**src/rtl/dual_mode_buffer.sv**
```systemverilog
// dual_mode_buffer: one circular storage array that runs as a FIFO or a LIFO.
// The mode is chosen at run time through mode_sel and only changes while the
// buffer is empty. Read data falls through: out_data shows the next entry to
// be popped, or 0 while empty.
//
// Handshakes: a transfer happens on a rising edge where valid and ready are
// both high (push = in_valid & in_ready, pop = out_valid & out_ready).
// in_ready = ~full | out_ready, so a full buffer can take a word in the same
// cycle it gives one away. This is a combinational path from out_ready to
// in_ready; the producer must not make in_valid depend on in_ready.
//
// Optional build macro DMB_ERR_FLAGS_EN enables the sticky overflow and
// underflow flags. Without it, both flags are tied to 0 and err_clr is
// ignored.
module dual_mode_buffer #(
  parameter int DATA_WIDTH    = 8,
  parameter int DEPTH         = 20,
  parameter int AFULL_THRESH  = DEPTH - 2,
  parameter int AEMPTY_THRESH = 2
) (
  input  logic                         clk,
  input  logic                         rst,
  input  logic                         mode_sel,
  input  logic                         in_valid,
  output logic                         in_ready,
  input  logic [DATA_WIDTH-1:0]        in_data,
  output logic                         out_valid,
  input  logic                         out_ready,
  output logic [DATA_WIDTH-1:0]        out_data,
  output logic [$clog2(DEPTH+1)-1:0]   count,
  output logic                         full,
  output logic                         empty,
  output logic                         almost_full,
  output logic                         almost_empty,
  input  logic                         err_clr,
  output logic                         overflow,
  output logic                         underflow
);

  localparam int CW = $clog2(DEPTH + 1);
  localparam int AW = $clog2(DEPTH);
  localparam int SW = CW + 1;

  typedef enum logic {
    MODE_FIFO = 1'b0,
    MODE_LIFO = 1'b1
  } mode_t;

  mode_t                 mode_q, mode_d;
  logic [AW-1:0]         head_q;
  logic [CW-1:0]         count_q;
  logic [DATA_WIDTH-1:0] mem [DEPTH];

  logic                  push, pop;
  logic [SW-1:0]         tail_sum, top_sum;
  logic [AW-1:0]         tail, top, rd_idx, wr_idx, head_inc;

  // Flags come only from the occupancy register.
  assign full         = (count_q == CW'(DEPTH));
  assign empty        = (count_q == '0);
  assign almost_full  = (count_q >= CW'(AFULL_THRESH));
  assign almost_empty = (count_q <= CW'(AEMPTY_THRESH));
  assign count        = count_q;

  assign in_ready  = ~full | out_ready;
  assign out_valid = ~empty;
  assign push      = in_valid & in_ready;
  assign pop       = out_valid & out_ready;

  // Index arithmetic modulo DEPTH. The sums use one extra bit and are reduced
  // by a single conditional subtract. top is only used when count > 0.
  always_comb begin
    tail_sum = SW'(head_q) + SW'(count_q);
    tail     = (tail_sum >= SW'(DEPTH)) ? AW'(tail_sum - SW'(DEPTH)) : AW'(tail_sum);
    top_sum  = (count_q == '0) ? SW'(head_q) : (SW'(head_q) + SW'(count_q) - SW'(1));
    top      = (top_sum >= SW'(DEPTH)) ? AW'(top_sum - SW'(DEPTH)) : AW'(top_sum);
    head_inc = (head_q == AW'(DEPTH - 1)) ? '0 : head_q + AW'(1);
    rd_idx   = (mode_q == MODE_LIFO) ? top : head_q;
    // A LIFO push+pop replaces the top entry. A FIFO push+pop on a full
    // buffer writes the tail, which is the slot being vacated.
    wr_idx   = (pop && mode_q == MODE_LIFO) ? top : tail;
  end

  assign out_data = empty ? '0 : mem[rd_idx];

  // Mode next-state: follow mode_sel only while the buffer is empty.
  always_comb begin
    mode_d = mode_q;
    if (empty) mode_d = mode_t'(mode_sel);
  end

  // Mode state register.
  always_ff @(posedge clk) begin
    if (rst) mode_q <= MODE_FIFO;
    else     mode_q <= mode_d;
  end

  // Head pointer and occupancy update from the push/pop events.
  always_ff @(posedge clk) begin
    if (rst) begin
      head_q  <= '0;
      count_q <= '0;
    end else begin
      if (pop && mode_q == MODE_FIFO) head_q <= head_inc;
      if (push && !pop)      count_q <= count_q + CW'(1);
      else if (pop && !push) count_q <= count_q - CW'(1);
    end
  end

  // Storage write. The array is not reset; a push during reset is dropped.
  always_ff @(posedge clk) begin
    if (push && !rst) mem[wr_idx] <= in_data;
  end

`ifdef DMB_ERR_FLAGS_EN
  // Sticky error flags. err_clr wins over a new set in the same cycle.
  always_ff @(posedge clk) begin
    if (rst || err_clr) begin
      overflow  <= 1'b0;
      underflow <= 1'b0;
    end else begin
      if (in_valid && !in_ready)   overflow  <= 1'b1;
      if (out_ready && !out_valid) underflow <= 1'b1;
    end
  end
`else
  logic unused_err_clr;
  assign unused_err_clr = err_clr;
  assign overflow  = 1'b0;
  assign underflow = 1'b0;
`endif

endmodule

```
**config.mk**
```make
export PLATFORM = ihp-sg13g2
export DESIGN_NAME = dual_mode_buffer
export DESIGN_NICKNAME = d
export VERILOG_FILES = /design/src/rtl/dual_mode_buffer.sv
export SDC_FILE = /design/constraint.sdc
export NUM_CORES = 1
export LEC_CHECK = 0
export BUFFER_PORTS_ARGS = -buffer_cell sg13g2_buf_2
export CORE_UTILIZATION = 35
export DETAILED_ROUTE_END_ITERATION = 16
export GPL_TIMING_DRIVEN = 1
export HOLD_SLACK_MARGIN = 0.08
export RECOVER_POWER = 100
export SETUP_SLACK_MARGIN = 0.2
export SYNTH_ARGS = -nofsm -noshare
export SYNTH_HDL_FRONTEND = slang
export SYNTH_SLANG_ARGS = --single-unit
```
**constraint.sdc**
```tcl
create_clock -name clk -period 4.3 [get_ports clk]
set_input_delay 0.86 -clock clk [delete_from_list [all_inputs] [get_ports clk]]
set_output_delay 0.86 -clock clk [all_outputs]
set_load 0.005 [all_outputs]
```
== Yosys cells after proc, flatten, opt, wreduce, memory -nomap -nowiden ==
Memories as Yosys holds them, arrays and structs flattened.
Cells that the tools add are included.

* Eq/ne operators: 2
* Bitwise gates (word level): 6
* Multiplexer cells: 11
* Order comparisons: 4
* Reductions and logical operators: 10
* Add/sub/neg operators: 7

{| class="wikitable"
|+ Operators by type and width
! cell !! number
|-
| $mux W5 || 7
|-
| $ge A6 B5 Y1 const B || 2
|-
| $add A5 B1 Y5 const B || 2
|-
| $eq A5 B5 Y1 const B || 2
|-
| $sub A5 B5 Y5 const B || 2
|-
| $mux W8 || 1
|-
| $add A5 B5 Y6 || 1
|-
| $mux W6 || 1
|-
| $sub A6 B1 Y6 const B || 1
|-
| $ge A5 B5 Y1 const B || 1
|-
| $le A5 B2 Y1 const B || 1
|-
| $logic_and A1 B1 Y1 || 5
|-
| $logic_not A5 Y1 || 1
|-
| $sub A5 B1 Y5 const B || 1
|-
| $logic_not A1 Y1 || 3
|-
| $not A1 Y1 || 3
|-
| $and A1 B1 Y1 || 2
|-
| $mux W1 || 2
|-
| $reduce_bool A2 Y1 || 1
|-
| $or A1 B1 Y1 || 1
|}

* Logic and storage cells: 44
* Output and inout bits: 21
* Memories kept: 1
* Register bits after elaboration: 11
* Bits in writable memories: 160

{| class="wikitable"
|+ Memory list
! memory !! words !! bits a word !! rd ports !! clocked after Yosys merged registers in !! wr ports !! RTL line !! text
|-
| mem || 20 || 8 || 1 || 0 || 1 || 52 || <nowiki>logic [DATA_WIDTH-1:0] mem [DEPTH];</nowiki>
|}

== Longest topological paths before layout ==
Gate-level depths: netlist of the first run.

* Depth in word-level cells: 8
* Mapped depth: 17

== Least setup slack after synthesis of the first run ==
No wires, ideal clock.

* Kind: flip-flop to output port
* Start: reg count_q[2], in the netlist count[2]
* End: out out_data[4]
* Setup slack: 1.437 ns
* Data arrival time: 2.003 ns
* Path buffers: 5
* Cell stages (with the launch flop): 14
* Cells stage by stage: dfrbpq_1 buf_4 buf_2 nor2_1 nand2b_1 o21ai_1 xor2_1 buf_1 buf_4 buf_1 mux4_1 mux2_1 nand4_1 nand3_1

* Word-level cells in the longest chain between the ends: 8
* Elaborated cells on any way between the ends: 10
* Those cells by class: add/sub: 3; order compare: 1; mux: 4; reduce/logical: 1; memory: 1

{| class="wikitable"
|+ RTL lines
! element !! RTL line !! text
|-
| start: declaration || 51 || <nowiki>logic [CW-1:0] count_q;</nowiki>
|-
| start signal: assignment || 105 || <nowiki>if (push && !pop) count_q <= count_q + CW'(1);</nowiki>
|-
| start signal: assignment || 106 || <nowiki>else if (pop && !push) count_q <= count_q - CW'(1);</nowiki>
|-
| $add A5 B5 Y6 || 75 || <nowiki>top_sum = (count_q == '0) ? SW'(head_q) : (SW'(head_q) + SW'(count_q) - SW'(1));</nowiki>
|-
| $sub A6 B1 Y6 || 75 ||
|-
| $mux W6 || 75 ||
|-
| $sub A5 B5 Y5 / $ge A6 B5 Y1 (equally long branches) || 76 || <nowiki>top = (top_sum >= SW'(DEPTH)) ? AW'(top_sum - SW'(DEPTH)) : AW'(top_sum);</nowiki>
|-
| $mux W5 || 76 ||
|-
| $mux W5 || 78 || <nowiki>rd_idx = (mode_q == MODE_LIFO) ? top : head_q;</nowiki>
|-
| $mem_v2 Z20 W8 || -- ||
|-
| $mux W8 * || 84 || <nowiki>assign out_data = empty ? '0 : mem[rd_idx];</nowiki>
|-
| end: declaration || 29 || <nowiki>output logic [DATA_WIDTH-1:0] out_data,</nowiki>
|}

Every way passes the cells marked *; elsewhere a longest branch is shown, timed or not.

== Worst setup path after layout of the first run ==
* Start: reg count_q[1], in the netlist count[1]
* End: out out_data[3]

Same word-level chain as after synthesis.

==> results.json, run 1 <==
{
  "drv_fanout": 1,
  "vias": 6729,
  "rsz0062_at_grt": "no",
  "gp_congestion": 0.483,
  "die-area_sq_mm": 0.0663,
  "timing.final.ws_setup_ns": 0.424,
  "cts_hold_buffers": 0,
  "end_kind": "output port",
  "leakagePower_nw": 1910,
  "failed_checks": "max-fanout violations",
  "initial_core_util": 0.356,
  "busiest_layer": "Metal2",
  "cts_buffers": 49,
  "vias_per_cell": 6.28,
  "slew_headroom": 0.746,
  "slew_viol_final": 0,
  "gr-usage-metal2": 0.155,
  "worstHoldPathCells": 1,
  "fmax_ghz": 0.258,
  "n_tap_cell": 0,
  "use_metal4": 0,
  "maxCapViolations": 0,
  "period_share": 0.901,
  "root_buffer": "buf_8",
  "cp.arrival_ns": 3.02,
  "netlist_area_sq_mm": 0.0173,
  "area_growth_pct": 16.3,
  "irDropWorstVdd_uv": 5590,
  "ys_seq_area_frac": 0.483,
  "netlist_instances": 825,
  "cts_tree": "built",
  "synth_warnings": 1,
  "synth_most_common_cell": "mux2_1",
  "std_cell_rows": 58,
  "grt_pass1_wl_um": 49500,
  "die_w_um": 258,
  "drive_gt1_frac": 0.0719,
  "grt_pass1_vias": 7100,
  "worst_slew_pin_slew_ns": 0.638,
  "setup_viol_count_final": 0,
  "cp_max_fo": 8,
  "path_clk_slew_ns": 0.03,
  "htreeDepth": 5,
  "synth_top_area_cell": "dfrbpq_1",
  "drt-initial-drc-count": 279,
  "status": "finished, violations left",
  "holdCritPathClass": "register to register",
  "core-area_sq_mm": 0.0487,
  "synth_area_leaders": "dfrbpq_1 (48%), mux2_1 (19%), mux4_1 (8.8%)",
  "die_height_um": 258,
  "wire_per_inst_um": 30.2,
  "clock-sinks": 171,
  "final_antenna_net_count": 0,
  "drt-pass1-iter-count": 4,
  "synthTopCellsByCount": "mux2_1 (180), dfrbpq_1 (171), buf_1 (49), nor2_1 (41), mux4_1 (40)",
  "cp-start-kind": "register",
  "fill_cells": 2880,
  "rr_worst_depth": 13,
  "grt_start_max_net_pins": 17,
  "ys.flop_type": "dfrbpq_1",
  "diodes": 0,
  "path_class": "register to output port",
  "globalRouteTotalUtil": 0.0652,
  "period_minus_slack_ns": 3.88,
  "fin_tns_setup_ns": 0,
  "synth_top_area_frac": 0.483,
  "cp.required_ns": 3.44,
  "syn_avg_cell_area_sq_um": 21.0,
  "antenna_found_initial": 0,
  "grtUsagemetal3": 0.110,
  "p_per_area_mw_per_mm2": 255,
  "overflow": 0,
  "ys_ff_latch": 171,
  "layout.nets": 1076,
  "synth_cell_type_count": 37,
  "power_mw": 5.14,
  "wl_um": 32400,
  "fin_worst_skew_ns": 0.0135,
  "clockBufferDepth": 3,
  "drc_errors": 0,
  "ios": 35,
  "rrSetupSlack_ns": 1.04,
  "insertion_delay_ns": 0.38,
  "hold_viol": 0,
  "io_buffers": 31,
  "place_ws_ns": 0.577,
  "dp_hpwl_um": 23700
}
[kinds of logic after synthesis]
group | Yosys count | synth area share
XOR/XNOR | 17 | 0.0142
AND/OR/NAND/NOR | 221 | 0.118
flip-flops | 171 | 0.483
buffers and inverters | 101 | 0.0521
other | 2 | 0.000838
multiplexers | 220 | 0.276
AO/OA/AOI/OAI | 93 | 0.0551
[final timing paths]
kind,start,to
max,count[1],out_data[3]
min reg2reg,mem[9][1],mem[9][1]
max reg2reg,count[1],mem[11][6]
min,mem[9][1],mem[9][1]
[where the power goes]
part           total, mW  internal [mW]  switching, mW
sequential          2.67           2.57          0.101
clock               1.66           1.11          0.548
combinational      0.813          0.459          0.354
total               5.14           4.14           1.00
[area by class of cell]
cell class	instances	area (sq um)	area share
Sequential cell	171	8380	0.416
Multi-Input combinational cell	551	8030	0.399
Clock buffer	49	1500	0.0747
Tie cell	173	1260	0.0623
Timing Repair Buffer	109	876	0.0435
Clock inverter	11	59.9	0.00297
Inverter	7	39.9	0.00198
[registers in the layout, summed over array words and instances (netlist names)]
name	count
count	5
head_q	5
mem	160
mode_q	1
[timing repair]
action	CTS	global route
endpoints found under the setup margin	3	2
setup buffers	0	4
gates cloned	0	0
pin swaps	0	2
resized for setup	1	0
[critical path: stages (launching register included)]
cell	delay [ns]
dfrbpq_1	0.24
buf_1	0.19
nor2_1	0.15
and2_1	0.16
inv_1	0.20
buf_1	0.23
nand2_1	0.09
nor4_1	0.18
or3_1	0.17
nor4_1	0.07
nor3_1	0.18
buf_8	0.13
buf_2	0.11
mux2_1	0.19
nand4_1	0.07
nand3_1	0.17
buf_1	0.12
[placed cells by master (no fill, tap or decap), drive strengths merged, types with 6 or more instances in the layout]
master,synthesis,routed
nand2b,12,12
nand2,36,36
mux4,40,40
nor4,6,6
and3,9,9
a221oi,9,9
o21ai,33,33
a21o,10,10
nor3,15,15
a21oi,30,30
and2,15,15
buf,94,158
nand3,30,30
xnor2,8,8
mux2,180,180
xor2,9,9
tiehi,1,171
and4,6,6
or2,11,11
nor2b,6,6
nor2,42,42
inv,7,18
a22oi,11,11
nand4,22,22
dfrbpq,171,171
[metrics by stage]
step / hold slack [ns] / area [sq um] / instances / utilization
4_1_cts: 0.318 / 20100 / 1067 / 0.413
3_3_place_gp: 0.308 / 18600 / 1007 / 0.381
5_1_grt: 0.323 / 20100 / 1071 / 0.413
6_report: 0.316 / 20100 / 1071 / 0.413
2_1_floorplan: 0.299 / 18600 / 996 / -
3_5_place_dp: 0.310 / 18600 / 1007 / 0.381
[metal layers]
layer | routed length (um) | up-vias | part of all wire
Metal1 | - | 3483 | -
Metal2 | 16500 | 3137 | 0.51
Metal3 | 15100 | 109 | 0.47
Metal4 | 767 | 0 | 0.024
Metal5 | 0 | - | 0
Power figures use the tool's default switching activity.
==> run 2: changes to the inputs <==
- CORE_ASPECT_RATIO: unset -> 1.25
==> run 2 against run 1 <==
  * The flow still finishes with violations (max-fanout violations)
  * Non-clock buffer count down 1
  * Register-to-register slack better by 0.19 ns
  * Routed wire length down 3.1%
  * Utilization down 0.18 points
  * Global-route usage down 0.23 points
  * Sequential share of layout area up 0.098 points
  * Setup slack worse by 0.040 ns
  * Total power down 0.87%
  * Largest cell class unchanged
  * Largest power group unchanged
==> results.json, run 2 (synthesized netlist as in run 1, its figures left out) <==
{
  "whs_ns": 0.314,
  "switching_power_mw": 0.962,
  "fill_cells": 2906,
  "largest_reg_flops": 160,
  "clock-sinks": 171,
  "setup_viol_count_final": 0,
  "rrSetupSlack_ns": 1.23,
  "cp-start-kind": "register",
  "clockBufferDepth": 3,
  "final_antenna_net_count": 0,
  "root_buffer": "buf_8",
  "crit_family": "simple AND/OR/NAND/NOR gates",
  "wl_metal4_um": 882,
  "final_common_cell": "mux2_1",
  "drc_errors": 0,
  "initial_core_util": 0.355,
  "die-area_sq_mm": 0.0664,
  "end_kind": "output port",
  "pwr-share-clk": 0.321,
  "gp_congestion": 0.501,
  "critPathLaunch": "count[1]",
  "fmax_ghz": 0.255,
  "area_growth_pct": 16.0,
  "period_minus_slack_ns": 3.92,
  "overflow": 0,
  "timing.rr.start": "count[1]",
  "internal-power_mw": 4.13,
  "grt_pass1_vias": 6946,
  "cp_num_buf_inv": 3,
  "fin_tns_setup_ns": 0,
  "path_cells": "buf_1 > a22oi_1 > o21ai_1 > a21oi_1 > nor4_1 > or3_1 > nor4_1 > nor3_2 > buf_1 > mux2_1 > nand4_1 > nand3_1 > buf_2",
  "insertion_delay_ns": 0.38,
  "routed.top_layer": "Metal4",
  "diodes": 0,
  "cts_buffers": 49,
  "slowest_stage": "nor3_2",
  "path_class": "register to output port",
  "seqPwrFrac": 0.523,
  "switching_share": 0.189,
  "drt-metal2-wl_um": 16700,
  "wl_metal3_um": 13800,
  "cp.arrival_ns": 3.06,
  "cp_max_fo": 8,
  "leakagePower_nw": 1910,
  "failed_checks": "max-fanout violations",
  "path_clk_slew_ns": 0.03,
  "vias": 6735,
  "status": "finished, violations left",
  "grt_start_max_net_pins": 17,
  "layout.nets": 1075,
  "maxCapViolations": 0,
  "hold_start": "mem[14][5]",
  "hold_viol": 0,
  "wl_um": 31400,
  "slew_viol_final": 0,
  "irDropWorstVdd_uv": 5010,
  "drv_fanout": 1,
  "io_buffers": 31,
  "antenna_found_initial": 0,
  "cp.required_ns": 3.44,
  "die_w_um": 234,
  "worst_slew_pin_slew_ns": 0.732,
  "die_height_um": 284,
  "final_util": 0.412,
  "slew_headroom": 0.708,
  "drt-initial-drc-count": 361,
  "dp_hpwl_um": 23000,
  "cts_tree": "built",
  "drive_gt1_frac": 0.0682,
  "std_cell_rows": 65,
  "rsz0062_at_grt": "no",
  "n_tap_cell": 0,
  "period_share": 0.911,
  "globalRouteTotalUtil": 0.0630,
  "final_cell_mix": "mux2_1 (180), dfrbpq_1 (171), tiehi (171)",
  "drt-pass1-iter-count": 5,
  "wire_per_inst_um": 29.3,
  "grt_pass1_wl_um": 48100,
  "cts_hold_buffers": 0,
  "p_per_area_mw_per_mm2": 254,
  "holdCritPathClass": "register to register",
  "cpPeakStageDelay_ns": 0.30,
  "fin_worst_skew_ns": 0.00757,
  "core-area_sq_mm": 0.0488,
  "largest-register": "mem",
  "combPwrFrac": 0.156,
  "ios": 35,
  "vias_per_cell": 6.29,
  "htreeDepth": 5
}
-- run 2: cell count changes in the layout (fill, tap and decap cells not counted), sizes merged --
cell / previous run / this run
buf: 158 / 157
-- run 2: routing by layer --
| metal | global-route usage | up-vias |
|---|---|---|
| Metal5 | 0 | - |
| Metal1 | - | 3479 |
| Metal3 | 0.0990 | 135 |
| Metal2 | 0.158 | 3121 |
| Metal4 | 0 | 0 |
-- run 2: repair_timing --
action / in CTS / in global routing
setup endpoints to repair: 1 / 0
gates resized for setup: 1 / 0
setup buffers: 0 / 0
-- run 2: cell type report --
class                           instances  area, sq um  area share
Inverter                                7         39.9     0.00199
Clock inverter                         11         59.9     0.00298
Sequential cell                       171         8380       0.417
Tie cell                              173         1260      0.0625
Clock buffer                           49         1500      0.0748
Multi-Input combinational cell        551         8040       0.400
Timing Repair Buffer                  108          822      0.0409
-- run 2: final timing paths --
check	cells after the start	to
worst max-delay path	13	out_data[2]
worst min-delay path	1	mem[14][5]
worst max register to register	12	mem[9][0]
worst min register to register	1	mem[14][5]
-- run 2: power by group through the flow --
stage          sequential, mW  combinational, mW  clock (mW)
2_1_floorplan            2.65              0.650           0
3_3_place_gp             2.68              0.786           0
3_5_place_dp             2.69              0.790           0
4_1_cts                  2.67              0.798        1.65
5_1_grt                  2.69              0.855        1.73
6_report                 2.67              0.793        1.64
-- run 2: worst reg2reg max path, stage by stage, from the launching register on --
cell and delay (ns):
dfrbpq_1 0.23, buf_1 0.18, a22oi_1 0.22, o21ai_1 0.29
a21oi_1 0.15, nor4_1 0.24, or3_1 0.17, or4_1 0.12
nand2_1 0.08, o21ai_1 0.33, nand4_1 0.51, buf_1 0.24
mux2_1 0.17
-- run 2: through the flow --
step	power, mW	instance area [sq um]	cells	setup slack [ns]
6_report	5.10	20100	1070	0.383
5_1_grt	5.27	20100	1070	0.198
4_1_cts	5.12	20100	1070	0.466
3_5_place_dp	3.48	18600	1010	0.630
3_3_place_gp	3.47	18600	1010	0.657
2_1_floorplan	3.30	18600	996	1.44
==> run 3: changes to the inputs <==
==> constraint.sdc (replaced) <==
create_clock -name clk -period 4.3 [get_ports clk]
set_input_delay 0.215 -clock clk [delete_from_list [all_inputs] [get_ports clk]]
set_output_delay 0.215 -clock clk [all_outputs]
set_load 0.005 [all_outputs]
==> run 3 against run 2 <==
  * The run still ends with max-fanout violations unresolved
  * Highest routed layer is now Metal5
  * Critical endpoint is now out_data[4]
  * Critical path type unchanged
  * Cell count grew 0.75%
  * Sequential cell count unchanged
  * Fmax up 11%
==> results.json, run 3 (synthesized netlist as in run 1, its figures left out) <==
{
  "grt_pass1_wl_um": 50000,
  "vias_per_cell": 6.29,
  "antenna_found_initial": 0,
  "initial_core_util": 0.355,
  "cts_resized": 0,
  "dp_hpwl_um": 23700,
  "slew_viol_final": 0,
  "insertion_delay_ns": 0.38,
  "rrSetupSlack_ns": 1.16,
  "fin_tns_setup_ns": 0,
  "globalRouteTotalUtil": 0.0652,
  "cts_setup_buffers": 0,
  "std_cell_rows": 65,
  "ios": 35,
  "leakagePower_nw": 1900,
  "setup_viol_count_final": 0,
  "path_class": "register to output port",
  "period_share": 0.817,
  "cts_hold_buffers": 8,
  "cp.arrival_ns": 3.30,
  "clock-sinks": 171,
  "whs_ns": 0.163,
  "drv_fanout": 1,
  "grt_pass1_vias": 7099,
  "end_kind": "output port",
  "worst_slew_pin_slew_ns": 0.706,
  "area_growth_pct": 16.7,
  "slew_headroom": 0.718,
  "layout.nets": 1083,
  "fill_cells": 2926,
  "irDropWorstVdd_uv": 3160,
  "wire_per_inst_um": 30.1,
  "min_to": "count[0]",
  "worstHoldPathCells": 5,
  "cp-start-kind": "register",
  "fmax_ghz": 0.285,
  "cp.required_ns": 4.09,
  "die_w_um": 234,
  "n_tap_cell": 0,
  "cts_tree": "built",
  "maxCapViolations": 0,
  "path_clk_slew_ns": 0.03,
  "rsz0062_at_grt": "no",
  "cp_max_fo": 8,
  "wl_um": 32500,
  "final_cell_mix": "mux2_1 (180), dfrbpq_1 (171), tiehi (171)",
  "cts_buffers": 49,
  "gp_congestion": 0.473,
  "io_buffers": 31,
  "final_antenna_net_count": 0,
  "drc_errors": 0,
  "drt-initial-drc-count": 360,
  "root_buffer": "buf_8",
  "power_mw": 5.10,
  "hold_start": "in_valid",
  "r2r_end": "mem[11][7]",
  "fin_worst_skew_ns": 0.00815,
  "critPathLaunch": "count[3]",
  "status": "finished, violations left",
  "hold_viol": 0,
  "timing.rr.start": "count[4]",
  "holdCritPathClass": "input port to register",
  "period_minus_slack_ns": 3.51,
  "failed_checks": "max-fanout violations",
  "final_common_cell": "mux2_1",
  "largest_reg_flops": 160,
  "rr_worst_depth": 13,
  "clockBufferDepth": 3,
  "die-area_sq_mm": 0.0664,
  "drive_gt1_frac": 0.0659,
  "htreeDepth": 5,
  "vias": 6786,
  "drt-pass1-iter-count": 4,
  "diodes": 0,
  "core-area_sq_mm": 0.0488,
  "overflow": 0,
  "die_height_um": 284,
  "largest-register": "mem",
  "p_per_area_mw_per_mm2": 252,
  "grt_start_max_net_pins": 17
}
==> run 3: how the worst max path moves through the flow <==
stage	cells past startpoint	endpoint	slack, ns
2_1_floorplan	13	out_data[4]	2.08
3_3_place_gp	15	out_data[4]	1.23
3_5_place_dp	13	mem[11][1]	1.23
4_1_cts	15	out_data[4]	0.82
5_1_grt	15	out_data[2]	0.53
6_report	13	out_data[4]	0.79
==> run 3: critical path: stages, from the launching register on <==
cell and delay [ns]:
dfrbpq_1 0.23, buf_1 0.19, inv_1 0.19, nand2_1 0.25, and2_1 0.14, a221oi_1 0.25, and2_1 0.20, o21ai_1 0.09
nor3_1 0.54, buf_1 0.33, mux2_1 0.21, nand4_1 0.05, nand3_1 0.16, buf_1 0.11
==> run 3: per-stage QoR <==
| step | instances | utilization | setup WS [ns] | area (sq um) |
|---|---|---|---|---|
| after global placement | 1009 | 0.380 | 1.23 | 18500 |
| after floorplan | 996 | - | 2.08 | 18600 |
| after detailed placement | 1009 | 0.380 | 1.23 | 18500 |
| final | 1078 | 0.414 | 0.785 | 20200 |
| after CTS | 1077 | 0.415 | 0.819 | 20200 |
| after global routing | 1078 | 0.414 | 0.532 | 20200 |
==> run 3: routing by layer <==
metal / global-route usage / vias to the layer above / wire (um)
Metal1: - / 3502 / -
Metal2: 0.161 / 3138 / 16800
Metal3: 0.105 / 144 / 14200
Metal4: 0.000130 / 2 / 1450
Metal5: 0 / - / 6
==> run 3: layout make-up <==
class	instances	area, sq um	share of cell area
tie	173	1260	0.0621
clock buffer	49	1500	0.0744
timing repair buffer	116	956	0.0473
clock inverter	11	59.9	0.00296
multi-input combinational	551	8030	0.397
sequential	171	8380	0.414
inverter	7	38.1	0.00188
==> run 3: report_power, final <==
group	switching, mW	internal [mW]
combinational	0.341	0.458
sequential	0.0985	2.57
clock	0.528	1.11
